The PDK used here is IHP SG13G2 with a modified .lib file: the timing, capacitance and power values were changed, while the .lef, .gds and wire RC files are unchanged. All results below are for the modified .lib, and differ from what the original PDK gives.

File: src/rtl/adc_sum_sq_ctrl.sv
// adc_sum_sq_ctrl
// Power measurement sequencer for one ADC sample stream. After a window-start
// strobe it squares and accumulates 2^len signed samples, then latches a
// saturated sum of squares and pulses a one-cycle valid.
//
// Ports
//   user_clk, user_rst   clock, asynchronous active-high reset
//   ctrl_en              enable level; falling edge aborts an open window
//   ctrl_len_log2        window exponent, clamped to MAX_LOG2, sampled on ARM entry
//   sync_in              window-start strobe, honoured only in ARM
//   din_valid, din       signed sample and its qualifier
//   sum_sq_out           saturated sum of squares of the last complete window
//   sum_sq_valid         one-cycle pulse when sum_sq_out updates
//   busy                 high whenever the FSM is out of IDLE
//   overflow             sticky saturation flag, cleared by a ctrl_en rising edge
//   win_count            completed-window counter, wraps
//
// state | meaning
// IDLE  | disabled, waiting for ctrl_en
// ARM   | window length loaded, waiting for sync_in
// ACCUM | accepting samples until the window is full
// DRAIN | two cycles for the square/accumulate pipeline to empty
// LATCH | publish result, bump window count

module adc_sum_sq_ctrl #(
    parameter int DW       = 8,
    parameter int MAX_LOG2 = 16,
    parameter int OUT_W    = 32
) (
    input  logic                 user_clk,
    input  logic                 user_rst,
    input  logic                 ctrl_en,
    input  logic [4:0]           ctrl_len_log2,
    input  logic                 sync_in,
    input  logic                 din_valid,
    input  logic signed [DW-1:0] din,
    output logic [OUT_W-1:0]     sum_sq_out,
    output logic                 sum_sq_valid,
    output logic                 busy,
    output logic                 overflow,
    output logic [15:0]          win_count
);

    localparam int ACC_W = 2*DW + MAX_LOG2;

    typedef enum logic [2:0] {IDLE, ARM, ACCUM, DRAIN, LATCH} state_t;

    state_t                state_q, state_d;
    logic [MAX_LOG2-1:0]   cnt_q, cnt_d;
    logic                  drain_q;
    logic                  en_q;
    logic signed [DW-1:0]  s1_q;
    logic                  s1_vld_q;
    logic [2*DW-1:0]       s2_q;
    logic                  s2_vld_q;
    logic [ACC_W-1:0]      acc_q;
    logic [OUT_W-1:0]      sum_q;
    logic                  valid_q;
    logic                  ovf_q;
    logic [15:0]           win_q;

    logic [4:0]            len_c;
    logic [MAX_LOG2-1:0]   cnt_load;
    logic                  accept;
    logic                  last;
    logic                  arm_entry;
    logic                  clr;
    logic signed [2*DW-1:0] prod;
    logic                  sat;
    logic [OUT_W-1:0]      res;

    assign len_c = (ctrl_len_log2 > 5'(MAX_LOG2)) ? 5'(MAX_LOG2) : ctrl_len_log2;
    // Down-counter holds samples still needed minus one; for len=MAX_LOG2 the
    // shift wraps to zero and the subtraction yields all ones, which is exact.
    assign cnt_load = (MAX_LOG2'(1) << len_c) - MAX_LOG2'(1);

    assign accept    = ctrl_en && din_valid &&
                       ((state_q == ACCUM) || ((state_q == ARM) && sync_in));
    assign last      = accept && (cnt_q == '0);
    assign arm_entry = (state_d == ARM) && (state_q != ARM);
    // Any fresh window or abort throws away whatever is in flight.
    assign clr       = arm_entry || ((state_d == IDLE) && (state_q != IDLE));
    assign prod      = s1_q * s1_q;

    generate
        if (ACC_W > OUT_W) begin : g_sat
            assign sat = |acc_q[ACC_W-1:OUT_W];
            assign res = sat ? {OUT_W{1'b1}} : acc_q[OUT_W-1:0];
        end else begin : g_nosat
            assign sat = 1'b0;
            assign res = OUT_W'(acc_q);
        end
    endgenerate

    always_comb begin
        state_d = state_q;
        case (state_q)
            IDLE:    if (ctrl_en) state_d = ARM;
            ARM: begin
                if (!ctrl_en)    state_d = IDLE;
                else if (sync_in) state_d = last ? DRAIN : ACCUM;
            end
            ACCUM: begin
                if (!ctrl_en)  state_d = IDLE;
                else if (last) state_d = DRAIN;
            end
            DRAIN: begin
                if (!ctrl_en)     state_d = IDLE;
                else if (!drain_q) state_d = LATCH;
            end
            LATCH:   state_d = ctrl_en ? ARM : IDLE;
            default: state_d = IDLE;
        endcase
    end

    always_comb begin
        cnt_d = cnt_q;
        if (arm_entry)
            cnt_d = cnt_load;
        else if (accept && !last)
            cnt_d = cnt_q - MAX_LOG2'(1);
    end

    always_ff @(posedge user_clk or posedge user_rst) begin
        if (user_rst) begin
            state_q <= IDLE;
            cnt_q   <= '0;
            drain_q <= 1'b0;
        end else begin
            state_q <= state_d;
            cnt_q   <= cnt_d;
            // High only in the first DRAIN cycle.
            drain_q <= (state_q != DRAIN);
        end
    end

    always_ff @(posedge user_clk or posedge user_rst) begin
        if (user_rst) begin
            en_q     <= 1'b0;
            s1_q     <= '0;
            s1_vld_q <= 1'b0;
            s2_q     <= '0;
            s2_vld_q <= 1'b0;
            acc_q    <= '0;
        end else begin
            en_q <= ctrl_en;
            if (clr) begin
                s1_vld_q <= 1'b0;
                s2_vld_q <= 1'b0;
                acc_q    <= '0;
            end else begin
                s1_vld_q <= accept;
                if (accept) s1_q <= din;
                s2_vld_q <= s1_vld_q;
                if (s1_vld_q) s2_q <= unsigned'(prod);
                if (s2_vld_q) acc_q <= acc_q + ACC_W'(s2_q);
            end
        end
    end

    always_ff @(posedge user_clk or posedge user_rst) begin
        if (user_rst) begin
            sum_q   <= '0;
            valid_q <= 1'b0;
            ovf_q   <= 1'b0;
            win_q   <= '0;
        end else begin
            valid_q <= (state_q == LATCH);
            if (state_q == LATCH) begin
                sum_q <= res;
                win_q <= win_q + 16'd1;
            end
            if ((state_q == LATCH) && sat)
                ovf_q <= 1'b1;
            else if (ctrl_en && !en_q)
                ovf_q <= 1'b0;
        end
    end

    assign sum_sq_out   = sum_q;
    assign sum_sq_valid = valid_q;
    assign busy         = (state_q != IDLE);
    assign overflow     = ovf_q;
    assign win_count    = win_q;

endmodule
File: config.mk
export PLATFORM = ihp-sg13g2
export DESIGN_NAME = adc_sum_sq_ctrl
export DESIGN_NICKNAME = d
export VERILOG_FILES = /design/src/rtl/adc_sum_sq_ctrl.sv
export SDC_FILE = /design/constraint.sdc
export NUM_CORES = 1
export LEC_CHECK = 0
export BUFFER_PORTS_ARGS = -buffer_cell sg13g2_buf_2
export CAP_MARGIN = 40
export CORE_ASPECT_RATIO = 0.8
export CORE_MARGIN = 24
export CORE_UTILIZATION = 51
export CTS_BUF_LIST = sg13g2_buf_16
export CTS_CLUSTER_SIZE = 6
export DETAILED_ROUTE_END_ITERATION = 7
export HOLD_SLACK_MARGIN = 0.03
export LIB_FILES = /design/modified/sg13g2_stdcell_typ_1p20V_25C.lib
export PLACE_DENSITY = 0.69
export SLEW_MARGIN = 20
export SYNTH_ARGS = -nofsm -noshare
export SYNTH_HDL_FRONTEND = slang
export SYNTH_SLANG_ARGS = --single-unit
File: constraint.sdc
create_clock -name user_clk -period 2.63 [get_ports user_clk]
set_input_delay 0.1315 -clock user_clk [delete_from_list [all_inputs] [get_ports user_clk]]
set_output_delay 0.1315 -clock user_clk [all_outputs]
set_load 0.01 [all_outputs]
File: ihp-sg13g2_excerpts/config.mk
# Excerpt of ihp-sg13g2/config.mk
# The design's config.mk overrides what is set with ?=.
export DONT_USE_CELLS += \
sg13g2_lgcp_1 \
sg13g2_sighold \
sg13g2_slgcp_1 \
sg13g2_dfrbp_2
export IO_PLACER_V ?= Metal2
export IO_PLACER_H ?= Metal3
export CORE_MARGIN ?= 17.5
export PLACE_DENSITY ?= 0.65
export MIN_ROUTING_LAYER    ?= Metal2
export MAX_ROUTING_LAYER    ?= Metal5
File: ihp-sg13g2_excerpts/tech.lef
# Excerpt of ihp-sg13g2/lef/sg13g2_tech.lef
LAYER Metal2
  TYPE ROUTING ;
  DIRECTION VERTICAL ;
  PITCH 0.48 ;
  WIDTH 0.20 ;
END Metal2
LAYER Metal3
  TYPE ROUTING ;
  DIRECTION HORIZONTAL ;
  PITCH 0.42 ;
  WIDTH 0.20 ;
END Metal3
LAYER Metal4
  TYPE ROUTING ;
  DIRECTION VERTICAL ;
  PITCH 0.48 ;
  WIDTH 0.20 ;
END Metal4
LAYER Metal5
  TYPE ROUTING ;
  DIRECTION HORIZONTAL ;
  PITCH 0.42 ;
  WIDTH 0.20 ;
END Metal5
# Excerpt of ihp-sg13g2/lef/sg13g2_stdcell.lef
SITE CoreSite
  CLASS CORE ;
  SIZE 0.48 BY 3.78 ;
END CoreSite
File: ihp-sg13g2_excerpts/setRC.tcl
# Excerpt of ihp-sg13g2/setRC.tcl
# kohm/um and pF/um, for estimates until the routed wires are extracted.
set_layer_rc -layer Metal2 -resistance 2.53519E-03 -capacitance 1.69121E-04
set_layer_rc -layer Metal3 -resistance 1.54329E-03 -capacitance 1.82832E-04
set_layer_rc -layer Metal4 -resistance 6.31424E-04 -capacitance 1.66454E-04
set_layer_rc -layer Metal5 -resistance 6.84051E-04 -capacitance 8.57431E-05
set_wire_rc -signal -resistance 2.07259E-03 -capacitance 1.73072E-04
set_wire_rc -clock -resistance 2.48603E-03 -capacitance 1.44812E-04
File: ihp-sg13g2_excerpts/modified/cells.lib
/* modified .lib (not the original values) */
/* Excerpt of the modified library that the flow read. Cells: for some kinds of gate, the type with
   the most instances after synthesis of run 1. Some cells of the worst setup path after layout of
   run 1 are included. Delay tables are given for some arcs of that path, cut to the rows and
   columns near its slews and loads. Of an arc's conditions, only those that set its delay on the
   path are kept. The other tables are samples, cut to their first index points. Everything else is
   left out. */
/* /design/modified/sg13g2_stdcell_typ_1p20V_25C.lib (modified) */
library (sg13g2_stdcell_typ_1p20V_25C) {
  delay_model : table_lookup;
  capacitive_load_unit (1,pf);
  leakage_power_unit : "1pW";
  time_unit : "1ns";
  voltage_unit : "1V";
  input_threshold_pct_fall : 50;
  input_threshold_pct_rise : 50;
  nom_voltage : 1.2;
  output_threshold_pct_fall : 50;
  output_threshold_pct_rise : 50;
  slew_lower_threshold_pct_fall : 20;
  slew_lower_threshold_pct_rise : 20;
  slew_upper_threshold_pct_fall : 80;
  slew_upper_threshold_pct_rise : 80;
  power_lut_template (POWER_7x7ds1) {
    variable_1 : input_transition_time;
    variable_2 : total_output_net_capacitance;
  }
  lu_table_template (TIMING_DELAY_7x7ds1) {
    variable_1 : input_net_transition;
    variable_2 : total_output_net_capacitance;
  }
  power_lut_template (passive_POWER_7x1ds1) {
    variable_1 : input_transition_time;
  }
  cell (sg13g2_a21oi_1) {
    area : 9.072;
    cell_leakage_power : 80.1339;
    pin (Y) {
      direction : "output";
      function : "!((A1*A2)+B1)";
    }
    pin (A1) {
      direction : "input";
      capacitance : 0.00283308;
      rise_capacitance : 0.00280676;
      fall_capacitance : 0.0028594;
    }
    pin (A2) {
      direction : "input";
      capacitance : 0.00286652;
      rise_capacitance : 0.00291007;
      fall_capacitance : 0.00282297;
    }
    pin (B1) {
      direction : "input";
      capacitance : 0.00270559;
      rise_capacitance : 0.00277187;
      fall_capacitance : 0.00263932;
    }
  }
  cell (sg13g2_a221oi_1) {
    area : 14.5152;
    pin (Y) {
      direction : "output";
      function : "!((A1*A2)+(B1*B2)+C1)";
      timing () {
        related_pin : "B1";
        timing_sense : negative_unate;
        timing_type : combinational;
        when : "(A1 * !A2 * B2 * !C1)";
        cell_fall (TIMING_DELAY_7x7ds1) {
          index_1 ("0.0186, 0.0966");
          index_2 ("0.001, 0.0234");
          values ( \
            "0.0297042, 0.091353", \
            "0.0502029, 0.118864" \
          );
        }
      }
    }
    pin (A1) {
      direction : "input";
      capacitance : 0.00278856;
      rise_capacitance : 0.00276477;
      fall_capacitance : 0.00281234;
    }
    pin (A2) {
      direction : "input";
      capacitance : 0.00282232;
      rise_capacitance : 0.00286771;
      fall_capacitance : 0.00277694;
    }
    pin (B1) {
      direction : "input";
      capacitance : 0.00274906;
      rise_capacitance : 0.00274124;
      fall_capacitance : 0.00275688;
    }
    pin (B2) {
      direction : "input";
      capacitance : 0.00283935;
      rise_capacitance : 0.00290013;
      fall_capacitance : 0.00277858;
    }
    pin (C1) {
      direction : "input";
      capacitance : 0.00268455;
      rise_capacitance : 0.00275737;
      fall_capacitance : 0.00261172;
    }
  }
  cell (sg13g2_and2_1) {
    area : 9.072;
    cell_leakage_power : 118.345;
    pin (X) {
      direction : "output";
      function : "(A*B)";
      timing () {
        related_pin : "A";
        timing_sense : positive_unate;
        timing_type : combinational;
        cell_rise (TIMING_DELAY_7x7ds1) {
          index_1 ("0.0186, 0.0966");
          index_2 ("0.001, 0.0234, 0.039");
          values ( \
            "0.0623196, 0.126977, 0.168058", \
            "0.092578, 0.15815, 0.19916" \
          );
        }
      }
    }
    pin (A) {
      direction : "input";
      capacitance : 0.0021866;
      rise_capacitance : 0.00218816;
      fall_capacitance : 0.00218504;
    }
    pin (B) {
      direction : "input";
      capacitance : 0.00218106;
      rise_capacitance : 0.00222697;
      fall_capacitance : 0.00213516;
    }
  }
  cell (sg13g2_buf_1) {
    area : 7.2576;
    cell_leakage_power : 87.1504;
    pin (X) {
      direction : "output";
      function : "A";
      timing () {
        related_pin : "A";
        timing_sense : positive_unate;
        timing_type : combinational;
        cell_rise (TIMING_DELAY_7x7ds1) {
          index_1 ("0.0966, 0.174");
          index_2 ("0.001, 0.0234, 0.039");
          values ( \
            "0.0887825, 0.159674, 0.206376", \
            "0.111053, 0.182734, 0.229347" \
          );
        }
      }
    }
    pin (A) {
      direction : "input";
      capacitance : 0.00185598;
      rise_capacitance : 0.00188004;
      fall_capacitance : 0.00183192;
    }
  }
  cell (sg13g2_dfrbpq_1) {
    area : 48.9888;
    cell_leakage_power : 382.887;
    pin (Q) {
      direction : "output";
      function : "IQ";
      timing () {
        related_pin : "CLK";
        timing_sense : non_unate;
        timing_type : rising_edge;
        cell_rise (TIMING_DELAY_7x7ds1) {
          index_1 ("0.0186, 0.0966");
          index_2 ("0.0234, 0.039");
          values ( \
            "0.170598, 0.203951", \
            "0.199971, 0.233413" \
          );
        }
      }
    }
    pin (CLK) {
      direction : "input";
      capacitance : 0.00312974;
      rise_capacitance : 0.00335537;
      fall_capacitance : 0.0028665;
      internal_power () {
        rise_power (passive_POWER_7x1ds1) {
          index_1 ("0.0186, 0.0966, 0.174");
          values ( \
            "0.00961072, 0.00927463, 0.0092976" \
          );
        }
      }
    }
    pin (D) {
      direction : "input";
      capacitance : 0.00160417;
      rise_capacitance : 0.00159277;
      fall_capacitance : 0.00161558;
    }
    pin (RESET_B) {
      direction : "input";
      capacitance : 0.00574793;
      rise_capacitance : 0.00575915;
      fall_capacitance : 0.00573857;
    }
    ff (IQ,IQN) {
      clear : "RESET_B'";
      clocked_on : "CLK";
      next_state : "D";
    }
  }
  cell (sg13g2_inv_1) {
    area : 5.4432;
    cell_leakage_power : 39.692;
    pin (Y) {
      direction : "output";
      function : "!(A)";
      timing () {
        related_pin : "A";
        timing_sense : negative_unate;
        timing_type : combinational;
        cell_rise (TIMING_DELAY_7x7ds1) {
          index_1 ("0.0186, 0.0966, 0.174");
          index_2 ("0.001, 0.0234");
          values ( \
            "0.0131614, 0.054334", \
            "0.0254934, 0.0815226", \
            "0.031654, 0.103059" \
          );
        }
      }
    }
    pin (A) {
      direction : "input";
      capacitance : 0.00246601;
      rise_capacitance : 0.00251051;
      fall_capacitance : 0.00242151;
    }
  }
  cell (sg13g2_mux2_1) {
    area : 18.144;
    cell_leakage_power : 236.485;
    pin (X) {
      direction : "output";
      function : "(!S*A0)+(S*A1)";
      timing () {
        related_pin : "A0";
        timing_sense : positive_unate;
        timing_type : combinational;
        cell_rise (TIMING_DELAY_7x7ds1) {
          index_1 ("0.0186, 0.0966");
          index_2 ("0.001, 0.0234, 0.039");
          values ( \
            "0.0606548, 0.114873, 0.148953", \
            "0.08792, 0.142394, 0.176548" \
          );
        }
      }
    }
    pin (A0) {
      direction : "input";
      capacitance : 0.0030308;
      rise_capacitance : 0.00307708;
      fall_capacitance : 0.00298451;
    }
    pin (A1) {
      direction : "input";
      capacitance : 0.00314422;
      rise_capacitance : 0.00319032;
      fall_capacitance : 0.00309813;
    }
    pin (S) {
      direction : "input";
      capacitance : 0.00550484;
      rise_capacitance : 0.00555528;
      fall_capacitance : 0.00545439;
    }
  }
  cell (sg13g2_nand2_1) {
    area : 7.2576;
    cell_leakage_power : 52.8096;
    pin (Y) {
      direction : "output";
      function : "!(A*B)";
    }
    pin (A) {
      direction : "input";
      capacitance : 0.00300137;
      rise_capacitance : 0.00304475;
      fall_capacitance : 0.00295799;
    }
    pin (B) {
      direction : "input";
      capacitance : 0.00309724;
      rise_capacitance : 0.00321987;
      fall_capacitance : 0.00297461;
    }
  }
  cell (sg13g2_nand2b_1) {
    area : 9.072;
    pin (Y) {
      direction : "output";
      function : "!(!A_N*B)";
      timing () {
        related_pin : "A_N";
        timing_sense : positive_unate;
        timing_type : combinational;
        cell_rise (TIMING_DELAY_7x7ds1) {
          index_1 ("0.0186, 0.0966, 0.174");
          index_2 ("0.001, 0.0234, 0.039");
          values ( \
            "0.0520899, 0.117563, 0.161084", \
            "0.0854411, 0.151485, 0.195193", \
            "0.106475, 0.173123, 0.216762" \
          );
        }
      }
    }
    pin (A_N) {
      direction : "input";
      capacitance : 0.00233187;
      rise_capacitance : 0.00236298;
      fall_capacitance : 0.00230075;
    }
    pin (B) {
      direction : "input";
      capacitance : 0.00314638;
      rise_capacitance : 0.00326946;
      fall_capacitance : 0.00302332;
    }
  }
  cell (sg13g2_nor2_1) {
    area : 7.2576;
    cell_leakage_power : 60.5342;
    pin (Y) {
      direction : "output";
      function : "!(A+B)";
      timing () {
        related_pin : "A";
        timing_sense : negative_unate;
        timing_type : combinational;
        cell_rise (TIMING_DELAY_7x7ds1) {
          index_1 ("0.0186, 0.0966");
          index_2 ("0.001, 0.0234");
          values ( \
            "0.0276856, 0.114125", \
            "0.043303, 0.134666" \
          );
        }
      }
    }
    pin (A) {
      direction : "input";
      capacitance : 0.00370963;
      rise_capacitance : 0.00367486;
      fall_capacitance : 0.0037444;
    }
    pin (B) {
      direction : "input";
      capacitance : 0.00356125;
      rise_capacitance : 0.00365118;
      fall_capacitance : 0.00347131;
    }
  }
  cell (sg13g2_o21ai_1) {
    area : 9.072;
    cell_leakage_power : 88.648;
    pin (Y) {
      direction : "output";
      function : "!((A1+A2)*B1)";
      timing () {
        related_pin : "A2";
        timing_sense : negative_unate;
        timing_type : combinational;
        cell_fall (TIMING_DELAY_7x7ds1) {
          index_1 ("0.0186, 0.0966, 0.174");
          index_2 ("0.001, 0.0234");
          values ( \
            "0.026346, 0.0895609", \
            "0.041919, 0.113056", \
            "0.0504318, 0.132427" \
          );
        }
      }
      internal_power () {
        related_pin : "B1";
        rise_power (POWER_7x7ds1) {
          index_1 ("0.0186, 0.0966, 0.174");
          index_2 ("0.001, 0.0234");
          values ( \
            "0.00117378, 0.00152972", \
            "0.00106748, 0.00136613", \
            "0.00117025, 0.00126587" \
          );
        }
      }
    }
    pin (A1) {
      direction : "input";
      capacitance : 0.003911;
      rise_capacitance : 0.00401845;
      fall_capacitance : 0.00380355;
    }
    pin (A2) {
      direction : "input";
      capacitance : 0.0038751;
      rise_capacitance : 0.00409195;
      fall_capacitance : 0.00365825;
    }
    pin (B1) {
      direction : "input";
      capacitance : 0.00372317;
      rise_capacitance : 0.00382756;
      fall_capacitance : 0.00361878;
    }
  }
  cell (sg13g2_or2_1) {
    area : 9.072;
    cell_leakage_power : 66.6391;
    pin (X) {
      direction : "output";
      function : "(A+B)";
    }
    pin (A) {
      direction : "input";
      capacitance : 0.00291312;
      rise_capacitance : 0.00290197;
      fall_capacitance : 0.00292426;
    }
    pin (B) {
      direction : "input";
      capacitance : 0.0027106;
      rise_capacitance : 0.00277177;
      fall_capacitance : 0.00264942;
    }
  }
  cell (sg13g2_or3_1) {
    area : 12.7008;
    pin (X) {
      direction : "output";
      function : "(A+B+C)";
      timing () {
        related_pin : "C";
        timing_sense : positive_unate;
        timing_type : combinational;
        cell_fall (TIMING_DELAY_7x7ds1) {
          index_1 ("0.0186, 0.0966");
          index_2 ("0.001, 0.0234, 0.039");
          values ( \
            "0.118272, 0.196728, 0.237056", \
            "0.14837, 0.22751, 0.26752" \
          );
        }
      }
    }
    pin (A) {
      direction : "input";
      capacitance : 0.00306119;
      rise_capacitance : 0.00307368;
      fall_capacitance : 0.00304872;
    }
    pin (B) {
      direction : "input";
      capacitance : 0.0029826;
      rise_capacitance : 0.00302597;
      fall_capacitance : 0.00293924;
    }
    pin (C) {
      direction : "input";
      capacitance : 0.00283563;
      rise_capacitance : 0.00294928;
      fall_capacitance : 0.002722;
    }
  }
  cell (sg13g2_tielo) {
    area : 7.2576;
    cell_leakage_power : 27.767;
    pin (L_LO) {
      direction : "output";
      function : "0";
    }
  }
  cell (sg13g2_xnor2_1) {
    area : 14.5152;
    cell_leakage_power : 142.18;
    pin (Y) {
      direction : "output";
      function : "!(A^B)";
      timing () {
        related_pin : "B";
        timing_sense : positive_unate;
        timing_type : combinational;
        when : "A";
        cell_fall (TIMING_DELAY_7x7ds1) {
          index_1 ("0.0186, 0.0966");
          index_2 ("0.001, 0.0234");
          values ( \
            "0.0453221, 0.10281", \
            "0.0654935, 0.124501" \
          );
        }
      }
      internal_power () {
        related_pin : "B";
        rise_power (POWER_7x7ds1) {
          index_1 ("0.0186, 0.0966");
          index_2 ("0.001, 0.0234");
          values ( \
            "0.00445461, 0.0044361", \
            "0.00426578, 0.00435407" \
          );
        }
      }
    }
    pin (A) {
      direction : "input";
      capacitance : 0.0047223;
      rise_capacitance : 0.00475018;
      fall_capacitance : 0.00469442;
    }
    pin (B) {
      direction : "input";
      capacitance : 0.00427418;
      rise_capacitance : 0.00429207;
      fall_capacitance : 0.00425629;
    }
  }
}
# results with the modified .lib
Cells and area after synthesis of run 1, for the excerpt's cell types
Instances and area: dfrbpq_1 (count 125, area 6123.6 µm²); nor2_1 (count 94, area 682.2 µm²); o21ai_1 (count 85, area 771.1 µm²); nand2_1 (count 85, area 616.9 µm²); xnor2_1 (count 74, area 1074.1 µm²); a21oi_1 (count 61, area 553.4 µm²); buf_1 (count 61, area 442.7 µm²); mux2_1 (count 36, area 653.2 µm²); inv_1 (count 29, area 157.9 µm²); and2_1 (count 23, area 208.7 µm²); nand2b_1 (count 22, area 199.6 µm²); or2_1 (count 21, area 190.5 µm²); a221oi_1 (count 17, area 246.8 µm²); or3_1 (count 4, area 50.8 µm²); tielo (count 1, area 7.3 µm²); other types (17) (count 234, area 2686.3 µm²); total (count 972, area 14665.0 µm²).

Worst setup path after layout of run 1, arc by arc
With extracted wires. A load is pins plus wire; the timer also models wire resistance, so a delay can differ from the table's value at that load.

Path kind: register to register. Launch clock arrival: 0.2772 ns.

Arc by arc: dfrbpq_1 (arc CLK to Q, edge in and out rise to rise, wire delay to the input 0.0000 ns, slew at the input 0.0210 ns, load 0.0327 pF, cell delay 0.1910 ns, output arrival 0.4682 ns); buf_1 (arc A to X, edge in and out rise to rise, wire delay to the input 0.0004 ns, slew at the input 0.1062 ns, load 0.0370 pF, cell delay 0.2029 ns, output arrival 0.6715 ns); buf_1 (arc A to X, edge in and out rise to rise, wire delay to the input 0.0007 ns, slew at the input 0.1674 ns, load 0.0300 pF, cell delay 0.2003 ns, output arrival 0.8725 ns); buf_1 (arc A to X, edge in and out rise to rise, wire delay to the input 0.0005 ns, slew at the input 0.1377 ns, load 0.0214 pF, cell delay 0.1654 ns, output arrival 1.0384 ns); buf_1 (arc A to X, edge in and out rise to rise, wire delay to the input 0.0002 ns, slew at the input 0.1021 ns, load 0.0287 pF, cell delay 0.1770 ns, output arrival 1.2155 ns); nand2b_1 (arc A_N to Y, edge in and out rise to rise, wire delay to the input 0.0003 ns, slew at the input 0.1315 ns, load 0.0096 pF, cell delay 0.1203 ns, output arrival 1.3360 ns); o21ai_1 (arc B1 to Y, edge in and out rise to fall, wire delay to the input 0.0000 ns, slew at the input 0.0768 ns, load 0.0040 pF, cell delay 0.0405 ns, output arrival 1.3766 ns); a22oi_1 (arc A2 to Y, edge in and out fall to rise, wire delay to the input 0.0000 ns, slew at the input 0.0373 ns, load 0.0140 pF, cell delay 0.0942 ns, output arrival 1.4708 ns); a21o_1 (arc A2 to X, edge in and out rise to rise, wire delay to the input 0.0001 ns, slew at the input 0.0983 ns, load 0.0082 pF, cell delay 0.0918 ns, output arrival 1.5627 ns); a221oi_1 (arc B1 to Y, edge in and out rise to fall, wire delay to the input 0.0001 ns, slew at the input 0.0314 ns, load 0.0049 pF, cell delay 0.0439 ns, output arrival 1.6067 ns); xnor2_1 (arc B to Y, edge in and out fall to fall, wire delay to the input 0.0000 ns, slew at the input 0.0584 ns, load 0.0126 pF, cell delay 0.0858 ns, output arrival 1.6926 ns); xnor2_1 (arc B to Y, edge in and out fall to fall, wire delay to the input 0.0001 ns, slew at the input 0.0590 ns, load 0.0166 pF, cell delay 0.0963 ns, output arrival 1.7890 ns); or3_1 (arc C to X, edge in and out fall to fall, wire delay to the input 0.0001 ns, slew at the input 0.0736 ns, load 0.0098 pF, cell delay 0.1705 ns, output arrival 1.9596 ns); o21ai_1 (arc A2 to Y, edge in and out fall to rise, wire delay to the input 0.0000 ns, slew at the input 0.0561 ns, load 0.0050 pF, cell delay 0.0681 ns, output arrival 2.0278 ns); xor2_1 (arc B to X, edge in and out rise to rise, wire delay to the input 0.0000 ns, slew at the input 0.0593 ns, load 0.0054 pF, cell delay 0.0736 ns, output arrival 2.1014 ns); o21ai_1 (arc A2 to Y, edge in and out rise to fall, wire delay to the input 0.0001 ns, slew at the input 0.0470 ns, load 0.0019 pF, cell delay 0.0347 ns, output arrival 2.1362 ns).

Arrival time: 2.1362 ns. Required time: 2.8208 ns. Setup slack: 0.6846 ns.

# results with the modified .lib
==> impl_metrics.env, run 1 <==
export IMPL_antenna_found_initial=0
export IMPL_post_route_min_period_ns=1.945
export IMPL_hold_slack_ns=0.06199
export IMPL_metal3_length_mm=12.70
export IMPL_powerDensity_nw_per_um2=420.8
export IMPL_synth_area_mux_share_pct=4.714
export IMPL_ant_nets=0
export IMPL_endpoint_kind="flip-flop"
export IMPL_dp_hpwl_mm=19.91
export IMPL_vias=6775
export IMPL_yosys_area_share_simple_pct=21.59
export IMPL_die_w_um=237.6
export IMPL_synth_seq_cells=125
export IMPL_rows=39
export IMPL_yosysTopAreaCell="dfrbpq_1"
export IMPL_path_clk_slew_ns=0.02
export IMPL_synth_compound_area_share_pct=13.83
export IMPL_path_max_fanout=8
export IMPL_grt_ovfl_total=0
export IMPL_wirelength_mm=26.96
export IMPL_syn_avg_cell_area_um2=15.09
export IMPL_grt_pass1_wl_mm=42.86
export IMPL_cts_tree="built"
export IMPL_wl_metal2_mm=13.84
export IMPL_synth_comb_area_leader="simple AND/OR/NAND/NOR gates"
export IMPL_cp_num_buf_inv=4
export IMPL_fin_setup_tns_ns=0
export IMPL_ios=69
export IMPL_dr_pass1_iters=4
export IMPL_multi_input_area_um2=7541
export IMPL_slew_violations=0
export IMPL_netlist_area_leader_share_pct=41.76
export IMPL_critPathKind="reg -> reg"
export IMPL_synth_cell_type_count=32
export IMPL_path_cells="buf_1 > buf_1 > buf_1 > buf_1 > nand2b_1 > o21ai_1 > a22oi_1 > a21o_1 > a221oi_1 > xnor2_1 > xnor2_1 > or3_1 > o21ai_1 > xor2_1 > o21ai_1"
export IMPL_grt_max_degree=17
export IMPL_first_global_vias=7037
export IMPL_tightest_slew_ns=0.2751
export IMPL_finalPower_mw=7.348
export IMPL_rsz0062_at_grt="false"
export IMPL_hold_violations=0
export IMPL_diodes=0
export IMPL_start_kind="flip-flop"
export IMPL_wl_metal4_um=389
export IMPL_maxSlewHeadroom_pct=89.03
export IMPL_nFillCells=1396
export IMPL_drive_gt1_share_pct=11.28
export IMPL_start_util_pct=52.60
export IMPL_finalCritPeriodShare_pct=73.97
export IMPL_final_util_pct=62.63
export IMPL_syn_nets=990
export IMPL_area_growth_pct=19.05
export IMPL_cpLargestDelayFamily="buffers and inverters"
export IMPL_setup_viol=0
export IMPL_io_buffers=67
export IMPL_cap_violations=0
export IMPL_synth_seq_area_share_pct=41.76
export IMPL_wl_per_cell_um=24.73
export IMPL_synthTopCellsByArea="dfrbpq_1 (42%), xnor2_1 (7.3%), o21ai_1 (5.3%)"
export IMPL_grt_usage_pct=7.541
export IMPL_min_path_type="in -> reg"
export IMPL_path_common_cell="buf_1"
export IMPL_syn_area_um2=14670
export IMPL_fp_dieH_um=199.7
export IMPL_power_leakage_nw=443.7
export IMPL_fp_coreArea_um2=27880
export IMPL_drv_fanout=1
export IMPL_fmaxAchievable_ghz=0.5140
export IMPL_clk_latency_ns=0.29
export IMPL_clk_path_buf_depth=3
export IMPL_cts_root_buf="buf_16"
export IMPL_clock_sinks=125
export IMPL_vias_per_cell=6.216
export IMPL_violations="fanout limit"
export IMPL_ir_drop_mv=22.70
export IMPL_seqCellArea_um2=6124
export IMPL_crit_slowest_cell="buf_1"
export IMPL_worst_clock_skew_ns=0.01105
export IMPL_taps=0
export IMPL_fp_dieArea_um2=47440
export IMPL_crit_required_ns=2.82
export IMPL_drt_iter0_drc=300
export IMPL_fin_nets=1107
export IMPL_max_stage_delay_ns=0.20
export IMPL_synth_warnings=1
export IMPL_drcViolationCount=0
export IMPL_globalplace_congestion=0.5017
export IMPL_synth_xor_area_share_pct=11.28
export IMPL_h_tree_depth=5
export IMPL_synth_cells=972
export IMPL_status="complete, but fails checks"
export IMPL_cts_resized=0
export IMPL_cts_made_buffers=49
export IMPL_worstPathArrival_ns=2.14
state kept, by name, summed over array words and instances, names as in the netlist:
register and flops:
state_q 3, acc_q 32, sum_sq_out 32, cnt_q 16, drain_q 1, win_count 16
s1_q 8, sum_sq_valid 1, s2_q 14, s1_vld_q 1, s2_vld_q 1
cells in the mapped netlist (all sizes together):
master	number
and3	7
nor2	98
a21o	18
nand2b	22
nand4	17
xor2	40
and2	23
a21oi	61
or2	21
mux4	1
a221oi	17
nand3b	8
o21ai	85
dfrbpq	125
and4	4
or3	4
nor3	34
nor2b	19
xnor2	74
tielo	1
inv	29
mux2	36
buf	95
nand2	87
nand3	19
a22oi	21
nor4	6
final timing paths:
check,slack (ns),startpoint,endpoint,cells past startpoint
max reg2reg,0.68,s1_q[5],s2_q[12],15
min,0.06,sync_in,state_q[1],3
max in group asynchronous,1.70,user_rst,state_q[0],5
min in group asynchronous,0.11,user_rst,sum_sq_out[24],2
min reg2reg,0.20,win_count[15],win_count[15],1
max,0.68,s1_q[5],s2_q[12],15
per-layer routing:
metal,share of wire [%],global-route usage [%]
Metal2,51,17.18
Metal3,47,13.33
Metal4,1.4,0.01854
Metal5,0.13,0
placed cells by master (no fill, tap or decap):
master / count
nor2b_1: 19
a21o_1: 18
or3_1: 4
nand3_1: 19
nand3b_1: 8
nand2_2: 2
a21oi_1: 61
nor4_1: 6
buf_2: 68
xor2_1: 40
a221oi_1: 17
and2_1: 23
tielo: 1
buf_1: 82
nor2_1: 94
and3_1: 7
or2_1: 21
nand4_1: 17
o21ai_1: 85
mux4_1: 1
nand2_1: 85
dfrbpq_1: 125
nor3_1: 34
xnor2_1: 74
and4_1: 4
nand2b_1: 22
buf_16: 49
a22oi_1: 21
mux2_1: 36
dlygate4sd3_1: 11
inv_1: 32
nor2_2: 4
power breakdown:
part,switching [mW],total (mW),internal (mW)
combinational,1.49,2.29,0.802
clock,0.820,2.41,1.59
sequential,0.166,2.64,2.48
metrics by stage:
step                cells  cell area, µm²  setup WS, ns
floorplan             972           14670        0.8449
finish               1090           17460        0.6846
global placement     1027           15040        0.7873
CTS                  1089           17440        0.7224
detailed placement   1027           15040        0.7242
global route         1090           17460        0.5360
repair_timing:
item,in CTS,in global routing
endpoints found under the hold margin,10,1
setup buffers,0,0
hold buffers,10,1
kinds of logic (layout without fill, tap and decap cells):
group / after synthesis / count (layout)
buffers and inverters: 124 / 242
AO/OA/AOI/OAI: 202 / 202
other: 1 / 1
flip-flops: 125 / 125
AND/OR/NAND/NOR: 369 / 369
XOR/XNOR: 114 / 114
multiplexers: 37 / 37
final cells by class:
class,instances,share of cell area [%]
multi-input cells,722,43.19
flip-flops and latches,125,35.07
clock buffers,49,12.73
repair buffers,161,7.970
inverters,29,0.9041
clock inverters,3,0.09353
tie cells,1,0.04157
worst min-delay path, stage by stage:
cell	delay, ns
buf_2	0.07
nand3b_1	0.06
a21oi_1	0.05
(Power assumes the default switching activity.)
==> run 2, diff against run 1 <==
--- a/config.mk
+++ b/config.mk
@@ -5,6 +5,7 @@
 export SDC_FILE = /design/constraint.sdc
 export NUM_CORES = 1
 export LEC_CHECK = 0
+export ABC_AREA = 1
 export BUFFER_PORTS_ARGS = -buffer_cell sg13g2_buf_2
 export CAP_MARGIN = 40
 export CORE_ASPECT_RATIO = 0.8
==> constraint.sdc (replaced) <==
create_clock -name user_clk -period 2 [get_ports user_clk]
set_input_delay 0.1 -clock user_clk [delete_from_list [all_inputs] [get_ports user_clk]]
set_output_delay 0.1 -clock user_clk [all_outputs]
set_load 0.01 [all_outputs]
# results with the modified .lib
==> impl_metrics.env, run 2 <==
export IMPL_path_max_fanout=5
export IMPL_endpoint_kind="flip-flop"
export IMPL_syn_area_um2=13980
export IMPL_dr_pass1_iters=4
export IMPL_worst_clock_skew_ns=0.01686
export IMPL_seqCellArea_um2=6124
export IMPL_multi_input_area_um2=6617
export IMPL_fin_nets=1186
export IMPL_crit_slowest_cell="dfrbpq_1"
export IMPL_syn_avg_cell_area_um2=13.91
export IMPL_max_stage_delay_ns=0.17
export IMPL_globalplace_congestion=0.4980
export IMPL_synth_common_cells="nor2_1 (198), inv_1 (177), a21oi_1 (139)"
export IMPL_grt_ovfl_total=0
export IMPL_synth_seq_cells=125
export IMPL_fin_setup_tns_ns=0
export IMPL_cts_root_buf="buf_16"
export IMPL_placed_area_um2=14750
export IMPL_drt_iter0_drc=292
export IMPL_area_growth_pct=23.23
export IMPL_tightest_slew_ns=0.2863
export IMPL_synth_cell_type_count=33
export IMPL_io_buffers=67
export IMPL_worstPathArrival_ns=2.01
export IMPL_synth_seq_area_share_pct=43.80
export IMPL_setup_viol=0
export IMPL_grt_max_degree=17
export IMPL_finish_instance_area_um2=17230
export IMPL_drcViolationCount=0
export IMPL_layout_common_cells="nor2_1 (198), inv_1 (180), a21oi_1 (139), dfrbpq_1 (125), xnor2_1 (74)"
export IMPL_finalCritPeriodShare_pct=91.19
export IMPL_synth_cells=1005
export IMPL_wirelength_mm=24.76
export IMPL_min_path_type="in -> async"
export IMPL_synthTopCellsByArea="dfrbpq_1 (44%), nor2_1 (10%), a21oi_1 (9.0%)"
export IMPL_post_route_min_period_ns=1.824
export IMPL_layout_commonest_cell="nor2_1"
export IMPL_fmaxAchievable_ghz=0.5483
export IMPL_fp_dieArea_um2=45710
export IMPL_synth_warnings=1
export IMPL_hold_slack_ns=0.04826
export IMPL_hold_violations=0
export IMPL_r2r_setup_slack_ns=0.18
export IMPL_yosysTopAreaCell="dfrbpq_1"
export IMPL_path_cells="nor3_2 > nand2_2 > nor4_2 > nand2_2 > nor4_2 > nand2_2 > nor4_2 > a21oi_2 > nor4_2 > nand2_2 > nor4_2 > nand2_2 > nor3_2 > nand2_2 > nor3_2 > a21oi_1 > nor2b_2"
export IMPL_drv_fanout=1
export IMPL_wl_per_cell_um=21.18
export IMPL_h_tree_depth=5
export IMPL_antenna_found_initial=0
export IMPL_violations="fanout limit"
export IMPL_vias_per_cell=5.682
export IMPL_diodes=0
export IMPL_grt_usage_pct=7.268
export IMPL_r2r_start="cnt_q[0]"
export IMPL_dp_hpwl_mm=18.90
export IMPL_drive_gt1_share_pct=12.83
export IMPL_clk_latency_ns=0.29
export IMPL_taps=0
export IMPL_die_w_um=233.1
export IMPL_r2r_cells=17
export IMPL_grt_pass1_wl_mm=40.70
export IMPL_reg2reg_to="cnt_q[14]"
export IMPL_cts_tree="built"
export IMPL_crit_required_ns=2.19
export IMPL_cap_violations=0
export IMPL_critPathKind="reg -> reg"
export IMPL_path_common_cell="nand2_2"
export IMPL_ant_nets=0
export IMPL_cts_made_buffers=49
export IMPL_syn_nets=1023
export IMPL_start_util_pct=52.67
export IMPL_vias=6642
export IMPL_synthFlopType="dfrbpq_1"
export IMPL_clk_path_buf_depth=3
export IMPL_first_global_vias=6885
export IMPL_clock_sinks=125
export IMPL_fp_coreArea_um2=26540
export IMPL_netlist_area_leader_share_pct=43.80
export IMPL_path_clk_slew_ns=0.02
export IMPL_synth_most_common_cell="nor2_1"
export IMPL_rsz0062_at_grt="false"
export IMPL_fp_dieH_um=196.1
export IMPL_ios=69
export IMPL_maxSlewHeadroom_pct=88.58
export IMPL_slew_violations=0
export IMPL_status="complete, but fails checks"
export IMPL_nFillCells=1285
export IMPL_rows=38
export IMPL_start_kind="flip-flop"
[run 2: cell count changes after synthesis, moves of 41 or more]
cell | before | now
nor2_1 | 94 | 198
nand2_1 | 85 | 31
a21oi_1 | 61 | 139
inv_1 | 29 | 177
o21ai_1 | 85 | 16
buf_1 | 61 | 20
[run 2: worst max path at each step]
stage / startpoint / endpoint / slack [ns] / depth (start not counted)
after detailed placement: cnt_q[0] / cnt_q[14] / 0.14 / 17
after global routing: s1_q[3] / s2_q[14] / 0.00008 / 19
after global placement: cnt_q[0] / cnt_q[14] / 0.24 / 17
after floorplan: user_rst / acc_q[0] / 0.25 / 1
final: cnt_q[0] / cnt_q[14] / 0.18 / 17
after CTS: cnt_q[0] / s2_q[14] / 0.12 / 16
[run 2: worst max-delay path: cells and delay by family, from the launching register on]
family,cells,cell delay (ns)
AOI/OAI and AO/OA,2,0.12
and+or+nand+nor,15,1.42
DFF,1,0.17
[run 2: cell type report]
| type | instances | area share [%] |
|---|---|---|
| Multi-Input combinational cell | 671 | 38.41 |
| Sequential cell | 125 | 35.54 |
| Clock buffer | 49 | 12.90 |
| Timing Repair Buffer | 140 | 7.298 |
| Inverter | 180 | 5.718 |
| Clock inverter | 3 | 0.09478 |
| Tie cell | 1 | 0.04212 |
[run 2: metal layers]
layer	wire length (µm)	part of all wire, %	track usage (%)
Metal2	12710	51	16.75
Metal3	11710	47	12.70
Metal4	325	1.3	0
Metal5	21	0.085	0
[run 2: kinds of logic after synthesis]
logic type      after synthesis  share of synthesized area [%]
compound gates              194                          13.29
mux                          13                          1.687
buf+inv                     208                          8.851
flops                       125                          43.80
other cells                   1                        0.05191
simple gates                356                          21.10
xor+xnor                    108                          11.21
[run 2: stage by stage]
step           utilization (%)  setup WS (ns)  cells
2_1_floorplan                -         0.2464   1005
3_3_place_gp             55.56         0.2422   1099
3_5_place_dp             55.56         0.1385   1099
4_1_cts                  64.73         0.1225   1163
5_1_grt                  64.91     0.00007816   1169
6_report                 64.91         0.1763   1169
[run 2: repair_timing]
item,in CTS,in global routing
setup buffers,0,6
hold buffers,12,0
endpoints found under the setup margin,0,13
endpoints found under the hold margin,12,0
resized for setup,0,1
Power of run 2 is left out: the tool's default activity adds up to more than one toggle a clock period on the data nets, which glitch-free logic cannot reach.
==> run 3, diff against run 2 <==
--- a/config.mk
+++ b/config.mk
@@ -11,12 +11,11 @@
 export CORE_ASPECT_RATIO = 0.8
 export CORE_MARGIN = 24
 export CORE_UTILIZATION = 51
-export CTS_BUF_LIST = sg13g2_buf_16
 export CTS_CLUSTER_SIZE = 6
 export DETAILED_ROUTE_END_ITERATION = 7
 export HOLD_SLACK_MARGIN = 0.03
 export LIB_FILES = /design/modified/sg13g2_stdcell_typ_1p20V_25C.lib
-export PLACE_DENSITY = 0.69
+export PLACE_DENSITY_LB_ADDON = 0.2
 export SLEW_MARGIN = 20
 export SYNTH_ARGS = -nofsm -noshare
 export SYNTH_HDL_FRONTEND = slang
# results with the modified .lib
==> impl_metrics.env, run 3 (same netlist as run 2, synthesis figures left out) <==
export IMPL_status="complete, but fails checks"
export IMPL_violations="fanout limit"
export IMPL_worst_clock_skew_ns=0.01310
export IMPL_cts_root_buf="buf_8"
export IMPL_grt_max_degree=17
export IMPL_cp_num_buf_inv=3
export IMPL_endpoint_kind="flip-flop"
export IMPL_globalplace_congestion=0.4991
export IMPL_area_growth_pct=19.65
export IMPL_h_tree_depth=5
export IMPL_cts_made_buffers=49
export IMPL_whs_endpoint="state_q[2]"
export IMPL_dp_hpwl_mm=19.03
export IMPL_path_cells="nor3_2 > nand2_2 > nor4_2 > nand2_2 > nor4_2 > nand2_2 > nor4_2 > a21oi_2 > nor2_2 > inv_1 > nor2_2 > inv_2 > o21ai_1 > nor2_1 > buf_1 > nor2_2 > nand2_1 > a221oi_1"
export IMPL_finalNonFillerCells=1183
export IMPL_fin_setup_tns_ns=0
export IMPL_cpLargestDelayFamily="simple AND/OR/NAND/NOR gates"
export IMPL_vias_per_cell=5.624
export IMPL_drt_iter0_drc=261
export IMPL_start_kind="flip-flop"
export IMPL_min_path_type="reg -> reg"
export IMPL_wl_per_cell_um=20.86
export IMPL_critPathKind="reg -> reg"
export IMPL_fp_dieH_um=196.1
export IMPL_clk_latency_ns=0.37
export IMPL_layout_common_cells="nor2_1 (195), inv_1 (176), a21oi_1 (139), dfrbpq_1 (125), xnor2_1 (74)"
export IMPL_tightest_slew_ns=0.3001
export IMPL_grt_usage_pct=7.230
export IMPL_rsz0062_at_grt="true"
export IMPL_wirelength_mm=24.68
export IMPL_path_clk_slew_ns=0.03
export IMPL_hold_violations=0
export IMPL_taps=0
export IMPL_ant_nets=0
export IMPL_clock_sinks=125
export IMPL_dr_pass1_iters=4
export IMPL_r2r_start="cnt_q[0]"
export IMPL_diodes=0
export IMPL_path_max_fanout=7
export IMPL_r2r_cells=18
export IMPL_fp_dieArea_um2=45710
export IMPL_fmaxAchievable_ghz=0.5249
export IMPL_nFillCells=1376
export IMPL_min_from="drain_q"
export IMPL_maxSlewHeadroom_pct=88.03
export IMPL_setup_viol=0
export IMPL_finalCritPeriodShare_pct=95.25
export IMPL_cts_tree="built"
export IMPL_drcViolationCount=0
export IMPL_io_buffers=67
export IMPL_drv_fanout=1
export IMPL_start_util_pct=52.67
export IMPL_clk_path_buf_depth=3
export IMPL_r2r_setup_slack_ns=0.09
export IMPL_cap_violations=0
export IMPL_die_w_um=233.1
export IMPL_max_stage_delay_ns=0.17
export IMPL_reg2reg_to="acc_q[24]"
export IMPL_setup_ws_ns=0.09499
export IMPL_rows=38
export IMPL_post_route_min_period_ns=1.905
export IMPL_antenna_found_initial=0
export IMPL_fp_coreArea_um2=26540
export IMPL_slew_violations=0
export IMPL_place_inst=1102
export IMPL_worstPathArrival_ns=2.17
export IMPL_first_global_vias=6947
export IMPL_crit_slowest_cell="dfrbpq_1"
export IMPL_vias=6653
export IMPL_post_place_ws_ns=0.09181
export IMPL_drive_gt1_share_pct=12.85
export IMPL_ios=69
export IMPL_grt_pass1_wl_mm=40.39
export IMPL_layout_commonest_cell="nor2_1"
export IMPL_hold_depth=1
export IMPL_crit_required_ns=2.26
export IMPL_fin_nets=1200
export IMPL_grt_ovfl_total=0
run 3: layer usage:
metal | vias up | GRT usage [%] | wire [µm]
Metal5 | - | 0 | 21
Metal4 | 2 | 0.08538 | 465
Metal3 | 80 | 13.02 | 11810
Metal2 | 2917 | 16.08 | 12380
Metal1 | 3654 | - | -
run 3: worst max-delay path by stage:
stage / from / endpoint / slack [ns] / cells past startpoint
final: cnt_q[0] / acc_q[24] / 0.09 / 18
after global routing: cnt_q[0] / acc_q[24] / -0.03 / 18
after CTS: cnt_q[0] / s2_q[0] / 0.08 / 19
after detailed placement: cnt_q[0] / s2_q[4] / 0.09 / 19
after global placement: cnt_q[0] / cnt_q[14] / 0.13 / 17
after floorplan: user_rst / acc_q[0] / 0.25 / 1
run 3: timing repair:
action | 4_1_cts | 5_1_grt
resized for setup | 0 | 6
endpoints found under the hold margin | 24 | 0
setup endpoints to repair | 0 | 21
setup buffers | 0 | 8
hold buffers | 21 | 0
run 3: area by class of cell:
cell class | instances | area [µm²] | share of cell area, %
repair buffers | 154 | 1439 | 8.601
inverters | 180 | 987.0 | 5.900
tie cells | 1 | 7.258 | 0.04338
multi-input cells | 671 | 6624 | 39.60
flip-flops and latches | 125 | 6124 | 36.61
clock buffers | 52 | 1548 | 9.252
run 3: metrics by stage:
| step | instance area [µm²] | util (%) | hold slack, ns |
|---|---|---|---|
| CTS | 16650 | 62.73 | 0.1861 |
| detailed placement | 14760 | 55.60 | 0.1796 |
| floorplan | 13980 | - | 0.1735 |
| finish | 16730 | 63.02 | 0.1882 |
| global placement | 14760 | 55.60 | 0.1782 |
| global route | 16730 | 63.02 | 0.1960 |
Power of run 3 is left out for the same reason.
